===== config.mk =====
export PLATFORM = ihp-sg13g2
export DESIGN_NAME = exc_irq_ctrl
export DESIGN_NICKNAME = d
export VERILOG_FILES = /design/src/rtl/exc_irq_ctrl.sv
export SDC_FILE = /design/constraint.sdc
export NUM_CORES = 1
export LEC_CHECK = 0
export ABC_AREA = 1
export BUFFER_PORTS_ARGS = -buffer_cell sg13g2_buf_2
export CORE_AREA = 18 18 81 84
export DETAILED_ROUTE_END_ITERATION = 8
export DIE_AREA = 0 0 99 102
export PLACE_DENSITY = 0.76
export SYNTH_ARGS = -nofsm -noshare
export SYNTH_HDL_FRONTEND = slang
export SYNTH_SLANG_ARGS = --single-unit

===== constraint.sdc =====
create_clock -name clk -period 0.9 [get_ports clk]
set_input_delay 0 -clock clk [delete_from_list [all_inputs] [get_ports clk]]
set_output_delay 0 -clock clk [all_outputs]
set_load 0.02 [all_outputs]

===== src/rtl/exc_irq_ctrl.sv =====
// Exception/interrupt controller: N_IRQ synchronised edge-triggered lines, enables, pending, fixed priority.
// Latency: raw rise -> pend after SYNC_STAGES+1 edges; pend -> Exc one edge later (IDLE, line enabled).
// Backpressure: PENDING holds Exc until ExcAck; SERVICE holds off new takes until ERet.
//
// Ports:
//   clk, reset (async active-low)
//   ExtIRQ[N_IRQ]  raw requests (rising edge significant)   IrqEn[N_IRQ]  per-line enable
//   NotAnInstr     invalid opcode of current instruction    ERet / ExcAck handler return / vector ack
//   Exc            exception request                        EStatus[4]    cause (0001 IRQ, 0010 INV)
//   IrqId[ID_W]    handled line index                       ExtIAck[N_IRQ] one-cycle one-hot ack
//   IrqPending     pending vector                           DblFault      sticky nested-fault flag
module exc_irq_ctrl #(
  parameter  int N_IRQ       = 4,
  parameter  int SYNC_STAGES = 2,
  localparam int ID_W        = $clog2(N_IRQ)
) (
  input  logic             clk,
  input  logic             reset,
  input  logic [N_IRQ-1:0] ExtIRQ,
  input  logic [N_IRQ-1:0] IrqEn,
  input  logic             NotAnInstr,
  input  logic             ERet,
  input  logic             ExcAck,
  output logic             Exc,
  output logic [3:0]       EStatus,
  output logic [ID_W-1:0]  IrqId,
  output logic [N_IRQ-1:0] ExtIAck,
  output logic [N_IRQ-1:0] IrqPending,
  output logic             DblFault
);

  typedef enum logic [1:0] {
    S_IDLE    = 2'd0,
    S_PENDING = 2'd1,
    S_SERVICE = 2'd2
  } state_t;

  // Synchroniser chain plus one extra flop for rising-edge detection.
  logic [N_IRQ-1:0] r_sync [SYNC_STAGES];
  logic [N_IRQ-1:0] r_prev;
  logic [N_IRQ-1:0] w_edge;

  logic [N_IRQ-1:0] r_pend;
  logic [N_IRQ-1:0] w_req;
  logic [ID_W-1:0]  w_sel;

  state_t           r_state, w_state_nxt;
  logic             r_cause_inv, w_cause_inv_nxt;
  logic [ID_W-1:0]  r_id, w_id_nxt;
  logic [N_IRQ-1:0] r_ack, w_ack_nxt;
  logic             r_dbl, w_dbl_nxt;
  logic [N_IRQ-1:0] w_clr;
  logic [N_IRQ-1:0] w_id_onehot;

  always_ff @(posedge clk or negedge reset) begin
    if (!reset) begin
      for (int s = 0; s < SYNC_STAGES; s++) r_sync[s] <= '0;
      r_prev <= '0;
    end else begin
      r_sync[0] <= ExtIRQ;
      for (int s = 1; s < SYNC_STAGES; s++) r_sync[s] <= r_sync[s-1];
      r_prev <= r_sync[SYNC_STAGES-1];
    end
  end

  assign w_edge = r_sync[SYNC_STAGES-1] & ~r_prev;

  // Lowest enabled pending index wins.
  assign w_req = r_pend & IrqEn;

  always_comb begin
    w_sel = '0;
    for (int i = N_IRQ - 1; i >= 0; i--) begin
      if (w_req[i]) w_sel = ID_W'(i);
    end
  end

  assign w_id_onehot = {{(N_IRQ-1){1'b0}}, 1'b1} << r_id;

  always_comb begin
    w_state_nxt     = r_state;
    w_cause_inv_nxt = r_cause_inv;
    w_id_nxt        = r_id;
    w_ack_nxt       = '0;
    w_clr           = '0;
    w_dbl_nxt       = r_dbl;
    case (r_state)
      S_IDLE: begin
        // An invalid opcode pre-empts any IRQ; the losing IRQ stays pending.
        if (NotAnInstr) begin
          w_state_nxt     = S_PENDING;
          w_cause_inv_nxt = 1'b1;
        end else if (|w_req) begin
          w_state_nxt     = S_PENDING;
          w_cause_inv_nxt = 1'b0;
          w_id_nxt        = w_sel;
        end
      end
      S_PENDING: begin
        if (ExcAck) begin
          w_state_nxt = S_SERVICE;
          if (!r_cause_inv) begin
            w_ack_nxt = w_id_onehot;
            w_clr     = w_id_onehot;
          end
        end
      end
      S_SERVICE: begin
        if (NotAnInstr) w_dbl_nxt = 1'b1;
        if (ERet) w_state_nxt = S_IDLE;
      end
      default: w_state_nxt = S_IDLE;
    endcase
  end

  always_ff @(posedge clk or negedge reset) begin
    if (!reset) begin
      r_state     <= S_IDLE;
      r_cause_inv <= 1'b0;
      r_id        <= '0;
      r_ack       <= '0;
      r_dbl       <= 1'b0;
      r_pend      <= '0;
    end else begin
      r_state     <= w_state_nxt;
      r_cause_inv <= w_cause_inv_nxt;
      r_id        <= w_id_nxt;
      r_ack       <= w_ack_nxt;
      r_dbl       <= w_dbl_nxt;
      // A new edge on the line being acknowledged re-arms it (set wins).
      r_pend      <= (r_pend & ~w_clr) | w_edge;
    end
  end

  assign Exc        = (r_state == S_PENDING);
  assign EStatus    = (r_state == S_IDLE) ? 4'b0000 :
                      (r_cause_inv        ? 4'b0010 : 4'b0001);
  assign IrqId      = r_id;
  assign ExtIAck    = r_ack;
  assign IrqPending = r_pend;
  assign DblFault   = r_dbl;

endmodule


Word-level counts from Yosys, hierarchy flattened

Index checks and enable logic that the tools add are counted.

Bits in registers: 26
Output and inout port bits: 16

Reduce and logical (&&, ||, !) cells: 7
Shift-type cells: 1
Eq/ne operators: 5
Bitwise logic cells: 7
Muxes and demuxes: 16

Operators by type and width:

| operator              | number |
|---|---|
| $mux W2               | 10 |
| $and A4 B4 Y4         | 3 |
| $mux W4               | 3 |
| $not A4 Y4            | 2 |
| $pmux W2 S3           | 1 |
| $reduce_and A3 Y1     | 2 |
| $ne A2 B2 Y1 const B  | 2 |
| $or A4 B4 Y4          | 1 |
| $reduce_and A2 Y1     | 2 |
| $reduce_or A4 Y1      | 1 |
| $shl A1 B2 Y4 const A | 1 |
| $ne A3 B3 Y1 const B  | 1 |
| $eq A2 B1 Y1 const B  | 1 |
| $eq A2 B2 Y1 const B  | 1 |
| $logic_not A2 Y1      | 1 |
| $mux W1               | 2 |
| $reduce_bool A2 Y1    | 1 |
| $not A1 Y1            | 1 |

Logic depth before layout (Yosys ltp)

Gate-level depths: netlist (run 1).

Depth in word-level cells: 7
Depth in mapped cells: 7
Depth with buffers taken out: 7

Worst setup path after synthesis (run 1)

OpenSTA, ideal clock, no wires.

Path type: register -> register
From: register r_state[0]
To: register r_pend[3], in the netlist IrqPending[3]
Required time: 0.778 ns
Library setup time: 0.122 ns
Period minus slack after synthesis: 0.747 ns
Cell stages (with the launch flop): 6
Buffers on the path: 0
Arrival: 0.625 ns
Path slack: 0.153 ns
Cell sequence: dfrbpq_1 -> inv_4 -> nor2_2 -> inv_2 -> nor3_2 -> o21ai_1

Word-level cells in the longest chain between the ends: 5

RTL lines:

| what                   | RTL line | text |
|---|---|---|
| start, declared        | 47       | `state_t r_state, w_state_nxt;` |
| start signal, assigned | 125      | `r_state <= w_state_nxt;` |
| $eq A2 B1 Y1           | -        |  |
| net Exc                | 24       | `output logic Exc,` |
| $mux W4                | 87       | `case (r_state)` |
| net w_ack_nxt[3]       | 50       | `logic [N_IRQ-1:0] r_ack, w_ack_nxt;` |
| $not A4 Y4             | 131      | `r_pend <= (r_pend & ~w_clr) \| w_edge;` |
| $and A4 B4 Y4          | 131      |  |
| $or A4 B4 Y4           | 131      |  |
| end signal, assigned   | 131      |  |
| end, declared          | 43       | `logic [N_IRQ-1:0] r_pend;` |

The timed path passes the listed nets, and every way through them passes these cells.
A chain may end at the register's enable or synchronous reset.

Final worst setup path (run 1)

From: register r_state[0]
To: output Exc

Word-level cells in the longest chain between the ends: 1

RTL lines:

| what          | RTL line | text |
|---|---|---|
| $eq A2 B1 Y1  | 135      | `assign Exc = (r_state == S_PENDING);` |
| end, declared | 24       |  |

Every way passes these cells.

==> results of run 1 <==
-- synthesized netlist by cell type (all sizes together) --
| cell | instances |
|---|---|
| a22oi | 1 |
| inv | 13 |
| nor2 | 7 |
| nor3 | 5 |
| nor2b | 1 |
| nand3 | 5 |
| tielo | 1 |
| o21ai | 4 |
| buf | 2 |
| nand2 | 16 |
| nand2b | 6 |
| a21oi | 3 |
| dfrbpq | 26 |
-- final timing paths --
path,start,to,slack [ns],cells after the start
max,r_state[0],Exc,0.10,3
min,ERet,r_state[1],0.01,4
max reg2reg,r_state[0],IrqPending[0],0.10,5
min reg2reg,r_sync[7],r_sync[3],0.20,0
max in group asynchronous,reset,ExtIAck[2],0.59,2
min in group asynchronous,reset,r_sync[2],0.02,1
-- what timing repair did --
action	in CTS	in global routing
setup buffers	0	0
hold buffers	6	0
hold endpoints to repair	8	0
-- per-layer routing --
| layer | global-route usage | part of all wire |
|---|---|---|
| Metal2 | 0.120 | 0.53 |
| Metal3 | 0.0691 | 0.44 |
| Metal4 | 0 | 0.031 |
| Metal5 | 0 | 0 |
-- cell usage in the layout, fill, tap and decap left out --
cell type       n
buf_1           4
nor2_1          6
o21ai_1         4
nand2_1        15
nor2_2          1
buf_2          31
nand2_2         1
nor3_2          4
a21oi_1         3
nand3_1         5
a22oi_1         1
inv_4           1
inv_1          13
nand2b_1        6
inv_2           1
tielo           2
dlygate4sd3_1   6
nor3_1          1
nor2b_2         1
dfrbpq_1       26
-- state kept, by name, summed over array words and instances, names as in the netlist --
name / flops
r_sync: 8
ExtIAck: 4
IrqPending: 4
r_prev: 4
IrqId: 2
r_state: 2
DblFault: 1
r_cause_inv: 1
-- area by class of cell --
cell class                 instances  area [sq um]  area share
sequential                        26          1270       0.574
multi-input combinational         48           435       0.196
timing repair buffer              36           363       0.163
inverter                          13          78.0      0.0351
clock buffer                       5          45.4      0.0204
tie                                2          14.5     0.00654
clock inverter                     2          10.9     0.00490
-- through the flow --
step,hold slack [ns],utilization
after global routing,0.00171,0.554
after floorplan,0.0322,-
after global placement,0.0906,0.515
after CTS,0.00233,0.554
final,0.00967,0.554
after detailed placement,0.0917,0.515
-- critical path: stages, from the launching register on --
cell and delay (ns):
dfrbpq_1 0.26, inv_4 0.05, nor2_2 0.13, buf_2 0.15
-- logic make-up (layout without fill, tap and decap cells) --
group	count (synthesis)	count (layout)
and+or+nand+nor	40	40
other	1	2
DFF	26	26
buffers and inverters	15	56
AOI/OAI and AO/OA	8	8
-- power groups by stage --
stage	clock (mW)	sequential, mW	combinational, mW
2_1_floorplan	0	1.95	0.340
6_report	0.358	1.88	0.662
4_1_cts	0.363	1.88	0.665
3_5_place_dp	0	1.91	0.644
5_1_grt	0.403	1.90	0.732
3_3_place_gp	0	1.90	0.627
==> results.sh, run 1 <==
export IMPL_stdcell_area_sq_mm=0.00222
export IMPL_tritoncts="built"
export IMPL_hold_path_class="in -> reg"
export IMPL_syn_avg_cell_area_sq_um=20.1
export IMPL_synth_compound_area_frac=0.0411
export IMPL_crit_type="reg -> out"
export IMPL_power_frac_comb=0.228
export IMPL_routed_via_density=5.43
export IMPL_status="finished clean"
export IMPL_synth_area_sq_mm=0.00181
export IMPL_wl_metal4_um=90
export IMPL_synth_simple_area_share=0.200
export IMPL_io_pins=29
export IMPL_muxShareOfSynthArea=0
export IMPL_drtIter0Drc=103
export IMPL_insertion_delay_ns=0.21
export IMPL_synth_xor_area_frac=0
export IMPL_maxCapViolCount=0
export IMPL_end_kind="primary output"
export IMPL_synth_top_area_frac=0.704
export IMPL_final_setup_tns_ns=0
export IMPL_initial_core_util=0.451
export IMPL_route_detailed_drc=0
export IMPL_cts_resized=0
export IMPL_fin_cells=132
export IMPL_grt_total_usage=0.0461
export IMPL_post_route_period_util=0.886
export IMPL_swShare=0.262
export IMPL_cp_start_kind="register"
export IMPL_die_h_um=102
export IMPL_grt_antenna_before_repair=0
export IMPL_grt_pass1_vias=750
export IMPL_cts_inserted_buffers=5
export IMPL_rsz0062_at_grt="false"
export IMPL_vdd_drop_max_v=0.0108
export IMPL_period_minus_slack_ns=0.798
export IMPL_fin_skew_ns=0.00640
export IMPL_routed_wl_um=2950
export IMPL_root_buffer="buf_2"
export IMPL_portBuffers=26
export IMPL_clockPowerShare=0.124
export IMPL_yosysTopAreaCell="dfrbpq_1"
export IMPL_slew_headroom=0.909
export IMPL_syn_to_final_growth_pct=22.8
export IMPL_die_area_sq_mm=0.0101
export IMPL_synthTopCellsByArea="dfrbpq_1 70%, nand2_1 6.0%, nor3_2 3.6%"
export IMPL_setup_viol=0
export IMPL_place_inst=119
export IMPL_drtAntennaViolNets=0
export IMPL_clock_sinks=26
export IMPL_finalMaxSlewViolations=0
export IMPL_p_per_area_mw_per_mm2=1300
export IMPL_synth_seq_area_share=0.704
export IMPL_cts_max_path_buffers=2
export IMPL_ys_types=18
export IMPL_fmax_ghz=1.25
export IMPL_fp_dieW_um=99
export IMPL_p_leak_nw=124
export IMPL_diodes=0
export IMPL_wirelength_metal2_um=1550
export IMPL_critPathArrivalTime_ns=0.80
export IMPL_drive_gt1_frac=0.303
export IMPL_num_vias=717
export IMPL_crit_required_ns=0.90
export IMPL_wl_metal3_um=1300
export IMPL_dp_hpwl_um=2340
export IMPL_placed_area_sq_mm=0.00207
export IMPL_n_fill_cell=226
export IMPL_tightest_slew_ns=0.228
export IMPL_pre_cts_slack_ns=0.131
export IMPL_tap_cells=0
export IMPL_syn_inst=90
export IMPL_gp_congestion=0.488
export IMPL_grt_ovfl_total=0
export IMPL_wl_per_cell_um=22.3
export IMPL_ys_ff_latch=26
export IMPL_synth_warnings=1
export IMPL_coreArea_sq_mm=0.00401
export IMPL_dr_pass1_iters=4
export IMPL_grt_pass1_wl_um=4740
export IMPL_fanout_violations=0
export IMPL_seq_power_share=0.648
export IMPL_std_cell_rows=17
export IMPL_hold_viol=0
export IMPL_path_max_fanout=6
export IMPL_htreeDepth=2
export IMPL_power_switching_uw=758
export IMPL_grt_max_degree=9
export IMPL_setup_slack_ns=0.102
export IMPL_synth_comb_area_leader="simple AND/OR/NAND/NOR gates"
export IMPL_final_nets=145
export IMPL_power_internal_mw=2.14
export IMPL_finalPower_mw=2.90
export IMPL_clk_pin_slew_worst_paths_ns=0.08
(Power assumes the default switching activity.)
==> inputs of run 2 (changes only) <==
- HOLD_SLACK_MARGIN: not set -> 0.08
- clock period: 0.9 -> 1 ns (I/O delays scaled with it)
==> results.sh, run 2 (synthesis results as in run 1) <==
export IMPL_r2r_setup_slack_ns=0.20
export IMPL_htreeDepth=2
export IMPL_min_to="IrqId[0]"
export IMPL_grt_max_degree=9
export IMPL_power_frac_comb=0.230
export IMPL_tritoncts="built"
export IMPL_fin_cells=135
export IMPL_layout_cells_most_common_list="31 x buf_2, 26 x dfrbpq_1, 15 x nand2_1"
export IMPL_portBuffers=26
export IMPL_cts_resized=0
export IMPL_power_switching_uw=671
export IMPL_p_leak_nw=122
export IMPL_route_detailed_drc=0
export IMPL_tap_cells=0
export IMPL_diodes=0
export IMPL_die_area_sq_mm=0.0101
export IMPL_cts_inserted_buffers=5
export IMPL_fp_dieW_um=99
export IMPL_r2r_start="r_state[0]"
export IMPL_layout_commonest_cell="buf_2"
export IMPL_root_buffer="buf_2"
export IMPL_tightest_slew_ns=0.234
export IMPL_period_minus_slack_ns=0.803
export IMPL_swShare=0.258
export IMPL_clk_pin_slew_worst_paths_ns=0.07
export IMPL_coreArea_sq_mm=0.00401
export IMPL_routed_wl_um=3030
export IMPL_setup_viol=0
export IMPL_grt_antenna_before_repair=0
export IMPL_post_route_period_util=0.803
export IMPL_std_cell_rows=17
export IMPL_crit_type="reg -> reg"
export IMPL_drive_gt1_frac=0.296
export IMPL_place_inst=119
export IMPL_hold_path_class="in -> reg"
export IMPL_path_max_fanout=4
export IMPL_whs_path_depth=6
export IMPL_hp_start="IrqEn[0]"
export IMPL_placed_area_sq_mm=0.00207
export IMPL_finalMaxSlewViolations=0
export IMPL_fanout_violations=0
export IMPL_dr_pass1_iters=4
export IMPL_maxCapViolCount=0
export IMPL_num_vias=705
export IMPL_grt_pass1_wl_um=4850
export IMPL_clockPowerShare=0.120
export IMPL_wl_per_cell_um=22.4
export IMPL_top_register="r_sync"
export IMPL_drtAntennaViolNets=0
export IMPL_crit_required_ns=1.09
export IMPL_io_pins=29
export IMPL_syn_to_final_growth_pct=25.5
export IMPL_stdcell_area_sq_mm=0.00227
export IMPL_slew_headroom=0.907
export IMPL_power_internal_mw=1.93
export IMPL_clock_sinks=26
export IMPL_end_kind="register"
export IMPL_vdd_drop_max_v=0.00743
export IMPL_largest_reg_flops=8
export IMPL_cts_max_path_buffers=2
export IMPL_rsz0062_at_grt="false"
export IMPL_hold_viol=0
export IMPL_fmax_ghz=1.25
export IMPL_grt_pass1_vias=760
export IMPL_gp_congestion=0.488
export IMPL_routed_via_density=5.22
export IMPL_reg2reg_depth=5
export IMPL_initial_core_util=0.451
export IMPL_dp_hpwl_um=2370
export IMPL_critPathArrivalTime_ns=0.90
export IMPL_status="finished clean"
export IMPL_final_nets=148
export IMPL_die_h_um=102
export IMPL_final_setup_tns_ns=0
export IMPL_cp_start_kind="register"
export IMPL_seq_power_share=0.650
export IMPL_p_per_area_mw_per_mm2=1150
export IMPL_fin_skew_ns=0.00403
export IMPL_grt_ovfl_total=0
export IMPL_insertion_delay_ns=0.20
export IMPL_grt_total_usage=0.0470
export IMPL_drtIter0Drc=101
export IMPL_worstReg2RegEnd="IrqId[0]"
run 2: routing by layer:
layer   global-route usage  up-vias  wire length [um]
Metal3              0.0706       12              1290
Metal5                   0        -                 0
Metal1                   -      385                 -
Metal4                   0        0                82
Metal2               0.123      308              1660
run 2: power by group through the flow:
stage | Combinational [mW] | Sequential [mW] | Clock (mW)
2_1_floorplan | 0.306 | 1.75 | 0
3_3_place_gp | 0.564 | 1.71 | 0
3_5_place_dp | 0.582 | 1.72 | 0
4_1_cts | 0.606 | 1.69 | 0.323
5_1_grt | 0.665 | 1.71 | 0.360
6_report | 0.599 | 1.69 | 0.312
run 2: final cells by class:
type                    count  area [sq um]
fillers                   219          1740
clock buffers               5          45.4
multi-input cells          48           435
tie cells                   2          14.5
flip-flops and latches     26          1270
clock inverters             2          10.9
inverters                  13          78.0
repair buffers             39           412
run 2: worst max-delay path by stage:
stage	start	to	slack [ns]
global route	r_state[0]	IrqPending[0]	0.13
CTS	r_state[0]	IrqId[0]	0.20
detailed placement	r_state[0]	IrqId[0]	0.22
floorplan	r_state[0]	IrqPending[3]	0.25
global placement	r_state[0]	IrqId[0]	0.25
finish	r_state[0]	IrqId[0]	0.20
run 2: metrics by stage:
step	hold WS, ns	setup WS [ns]	util	power [mW]
after global routing	0.0938	0.128	0.566	2.73
after detailed placement	0.0917	0.220	0.515	2.30
after global placement	0.0906	0.246	0.515	2.27
after CTS	0.0963	0.198	0.566	2.62
after floorplan	0.0322	0.253	-	2.06
final	0.106	0.197	0.566	2.60
run 2: timing repair:
item	in CTS	in global routing
hold buffers	9	0
endpoints found under the hold margin	17	0
setup buffers	0	0
run 2: worst max-delay path, stage by stage (launching register included):
cell	delay (ns)
dfrbpq_1	0.24
nor3_2	0.16
nor2b_2	0.17
inv_1	0.04
nand2_1	0.03
nand2_1	0.04
==> inputs of run 3 (changes only) <==
- clock period: 1 -> 0.8 ns (I/O delays scaled with it)
==> results.sh, run 3 (synthesis results as in run 1) <==
export IMPL_seqCellArea_sq_mm=0.00128
export IMPL_hold_path_class="in -> reg"
export IMPL_final_nets=152
export IMPL_drtAntennaViolNets=0
export IMPL_grt_pass1_wl_um=4510
export IMPL_routed_via_density=4.95
export IMPL_vdd_drop_max_v=0.0122
export IMPL_grt_pass1_vias=719
export IMPL_top_register="r_sync"
export IMPL_p_leak_nw=117
export IMPL_grt_max_degree=9
export IMPL_placed_area_sq_mm=0.00207
export IMPL_fmax_ghz=1.29
export IMPL_fanout_violations=0
export IMPL_period_minus_slack_ns=0.772
export IMPL_coreArea_sq_mm=0.00401
export IMPL_critPathArrivalTime_ns=0.85
export IMPL_post_route_period_util=0.965
export IMPL_n_fill_cell=230
export IMPL_multi_input_area_sq_um=454
export IMPL_status="finished clean"
export IMPL_dp_hpwl_um=2300
export IMPL_r2r_setup_slack_ns=0.03
export IMPL_layout_cells_most_common_list="31 x buf_2, 25 x dfrbpq_1, 13 x inv_1, 13 x nand2_1, 9 x dlygate4sd3_1"
export IMPL_io_pins=29
export IMPL_grt_ovfl_total=0
export IMPL_htreeDepth=2
export IMPL_largest_reg_flops=8
export IMPL_tap_cells=0
export IMPL_die_area_sq_mm=0.0101
export IMPL_dr_pass1_iters=4
export IMPL_diodes=0
export IMPL_drive_gt1_frac=0.324
export IMPL_fin_skew_ns=0.00998
export IMPL_layout_commonest_cell="buf_2"
export IMPL_stdcell_area_sq_mm=0.00232
export IMPL_setup_slack_ns=0.0277
export IMPL_tritoncts="built"
export IMPL_syn_to_final_growth_pct=28.2
export IMPL_tightest_slew_ns=0.206
export IMPL_setup_viol=0
export IMPL_crit_type="reg -> reg"
export IMPL_rsz0062_at_grt="true"
export IMPL_gp_congestion=0.497
export IMPL_hold_viol=0
export IMPL_routed_wl_um=3020
export IMPL_portBuffers=26
export IMPL_route_detailed_drc=0
export IMPL_clock_sinks=26
export IMPL_die_h_um=102
export IMPL_insertion_delay_ns=0.20
export IMPL_num_vias=688
export IMPL_cts_max_path_buffers=2
export IMPL_finalPower_mw=3.30
export IMPL_finalMaxSlewViolations=0
export IMPL_crit_required_ns=0.88
export IMPL_initial_core_util=0.451
export IMPL_pre_cts_slack_ns=0.00603
export IMPL_end_kind="register"
export IMPL_p_per_area_mw_per_mm2=1420
export IMPL_grt_antenna_before_repair=0
export IMPL_grt_total_usage=0.0432
export IMPL_fp_dieW_um=99
export IMPL_std_cell_rows=17
export IMPL_root_buffer="buf_2"
export IMPL_cts_inserted_buffers=5
export IMPL_maxCapViolCount=0
export IMPL_wl_per_cell_um=21.8
export IMPL_slew_headroom=0.918
export IMPL_path_max_fanout=5
export IMPL_cp_start_kind="register"
export IMPL_clk_pin_slew_worst_paths_ns=0.08
export IMPL_drtIter0Drc=74
## run 3: cell types whose count changed in the layout (fill, tap and decap cells not counted)
cell / previous run / this run
nor2_1: 6 / 5
nand2_1: 15 / 13
dfrbpq_2: 0 / 1
dfrbpq_1: 26 / 25
nand2_2: 1 / 3
buf_1: 4 / 8
nor3_2: 4 / 5
nor3_1: 1 / 0
nor2_2: 1 / 2
## run 3: report_power, final
| part | internal (mW) | switching (mW) | total, mW |
|---|---|---|---|
| clock | 0.133 | 0.254 | 0.387 |
| sequential | 2.00 | 0.121 | 2.12 |
| combinational | 0.318 | 0.482 | 0.800 |
## run 3: final timing paths
| kind | startpoint | end | cells past startpoint |
|---|---|---|---|
| setup / recovery | r_state[0] | IrqPending[0] | 5 |
| hold / removal | IrqEn[3] | IrqId[1] | 5 |
| setup reg to reg | r_state[0] | IrqPending[0] | 5 |
| hold reg to reg | r_sync[7] | r_sync[3] | 0 |
| max in group asynchronous | reset | r_sync[0] | 3 |
| min in group asynchronous | reset | IrqId[1] | 2 |
## run 3: repair_timing
| item | CTS | global route |
|---|---|---|
| endpoints found under the setup margin | 2 | 10 |
| hold endpoints to repair | 17 | 0 |
| pin swaps | 1 | 3 |
| cloned | 0 | 0 |
| gates resized for setup | 1 | 4 |
| setup buffers | 1 | 3 |
| hold buffers | 9 | 0 |
## run 3: metrics by stage
stage / setup TNS (ns) / cells / hold WS (ns) / utilization
2_1_floorplan: 0 / 91 / 0.0322 / -
3_3_place_gp: 0 / 120 / 0.0906 / 0.517
3_5_place_dp: 0 / 120 / 0.0919 / 0.517
4_1_cts: 0 / 136 / 0.0871 / 0.568
5_1_grt: -0.0437 / 139 / 0.100 / 0.578
6_report: 0 / 139 / 0.0914 / 0.578
## run 3: area by class of cell
type	instances	share of cell area
Sequential cell	26	0.550
Multi-Input combinational cell	48	0.196
Timing Repair Buffer	43	0.190
Inverter	13	0.0336
Clock buffer	5	0.0196
Tie cell	2	0.00626
Clock inverter	2	0.00469
## run 3: worst max-delay path: stages (launching register included)
cell	delay, ns
dfrbpq_2	0.24
inv_4	0.03
nor2_2	0.11
nand2_2	0.08
nor3_2	0.10
o21ai_1	0.08
## run 3: routing by layer
layer / track usage / wire [um] / part of all wire / up-vias
Metal5: 0 / 0 / 0 / -
Metal3: 0.0609 / 1220 / 0.40 / 6
Metal4: 0 / 12 / 0.0040 / 0
Metal1: - / - / - / 393
Metal2: 0.118 / 1790 / 0.59 / 289
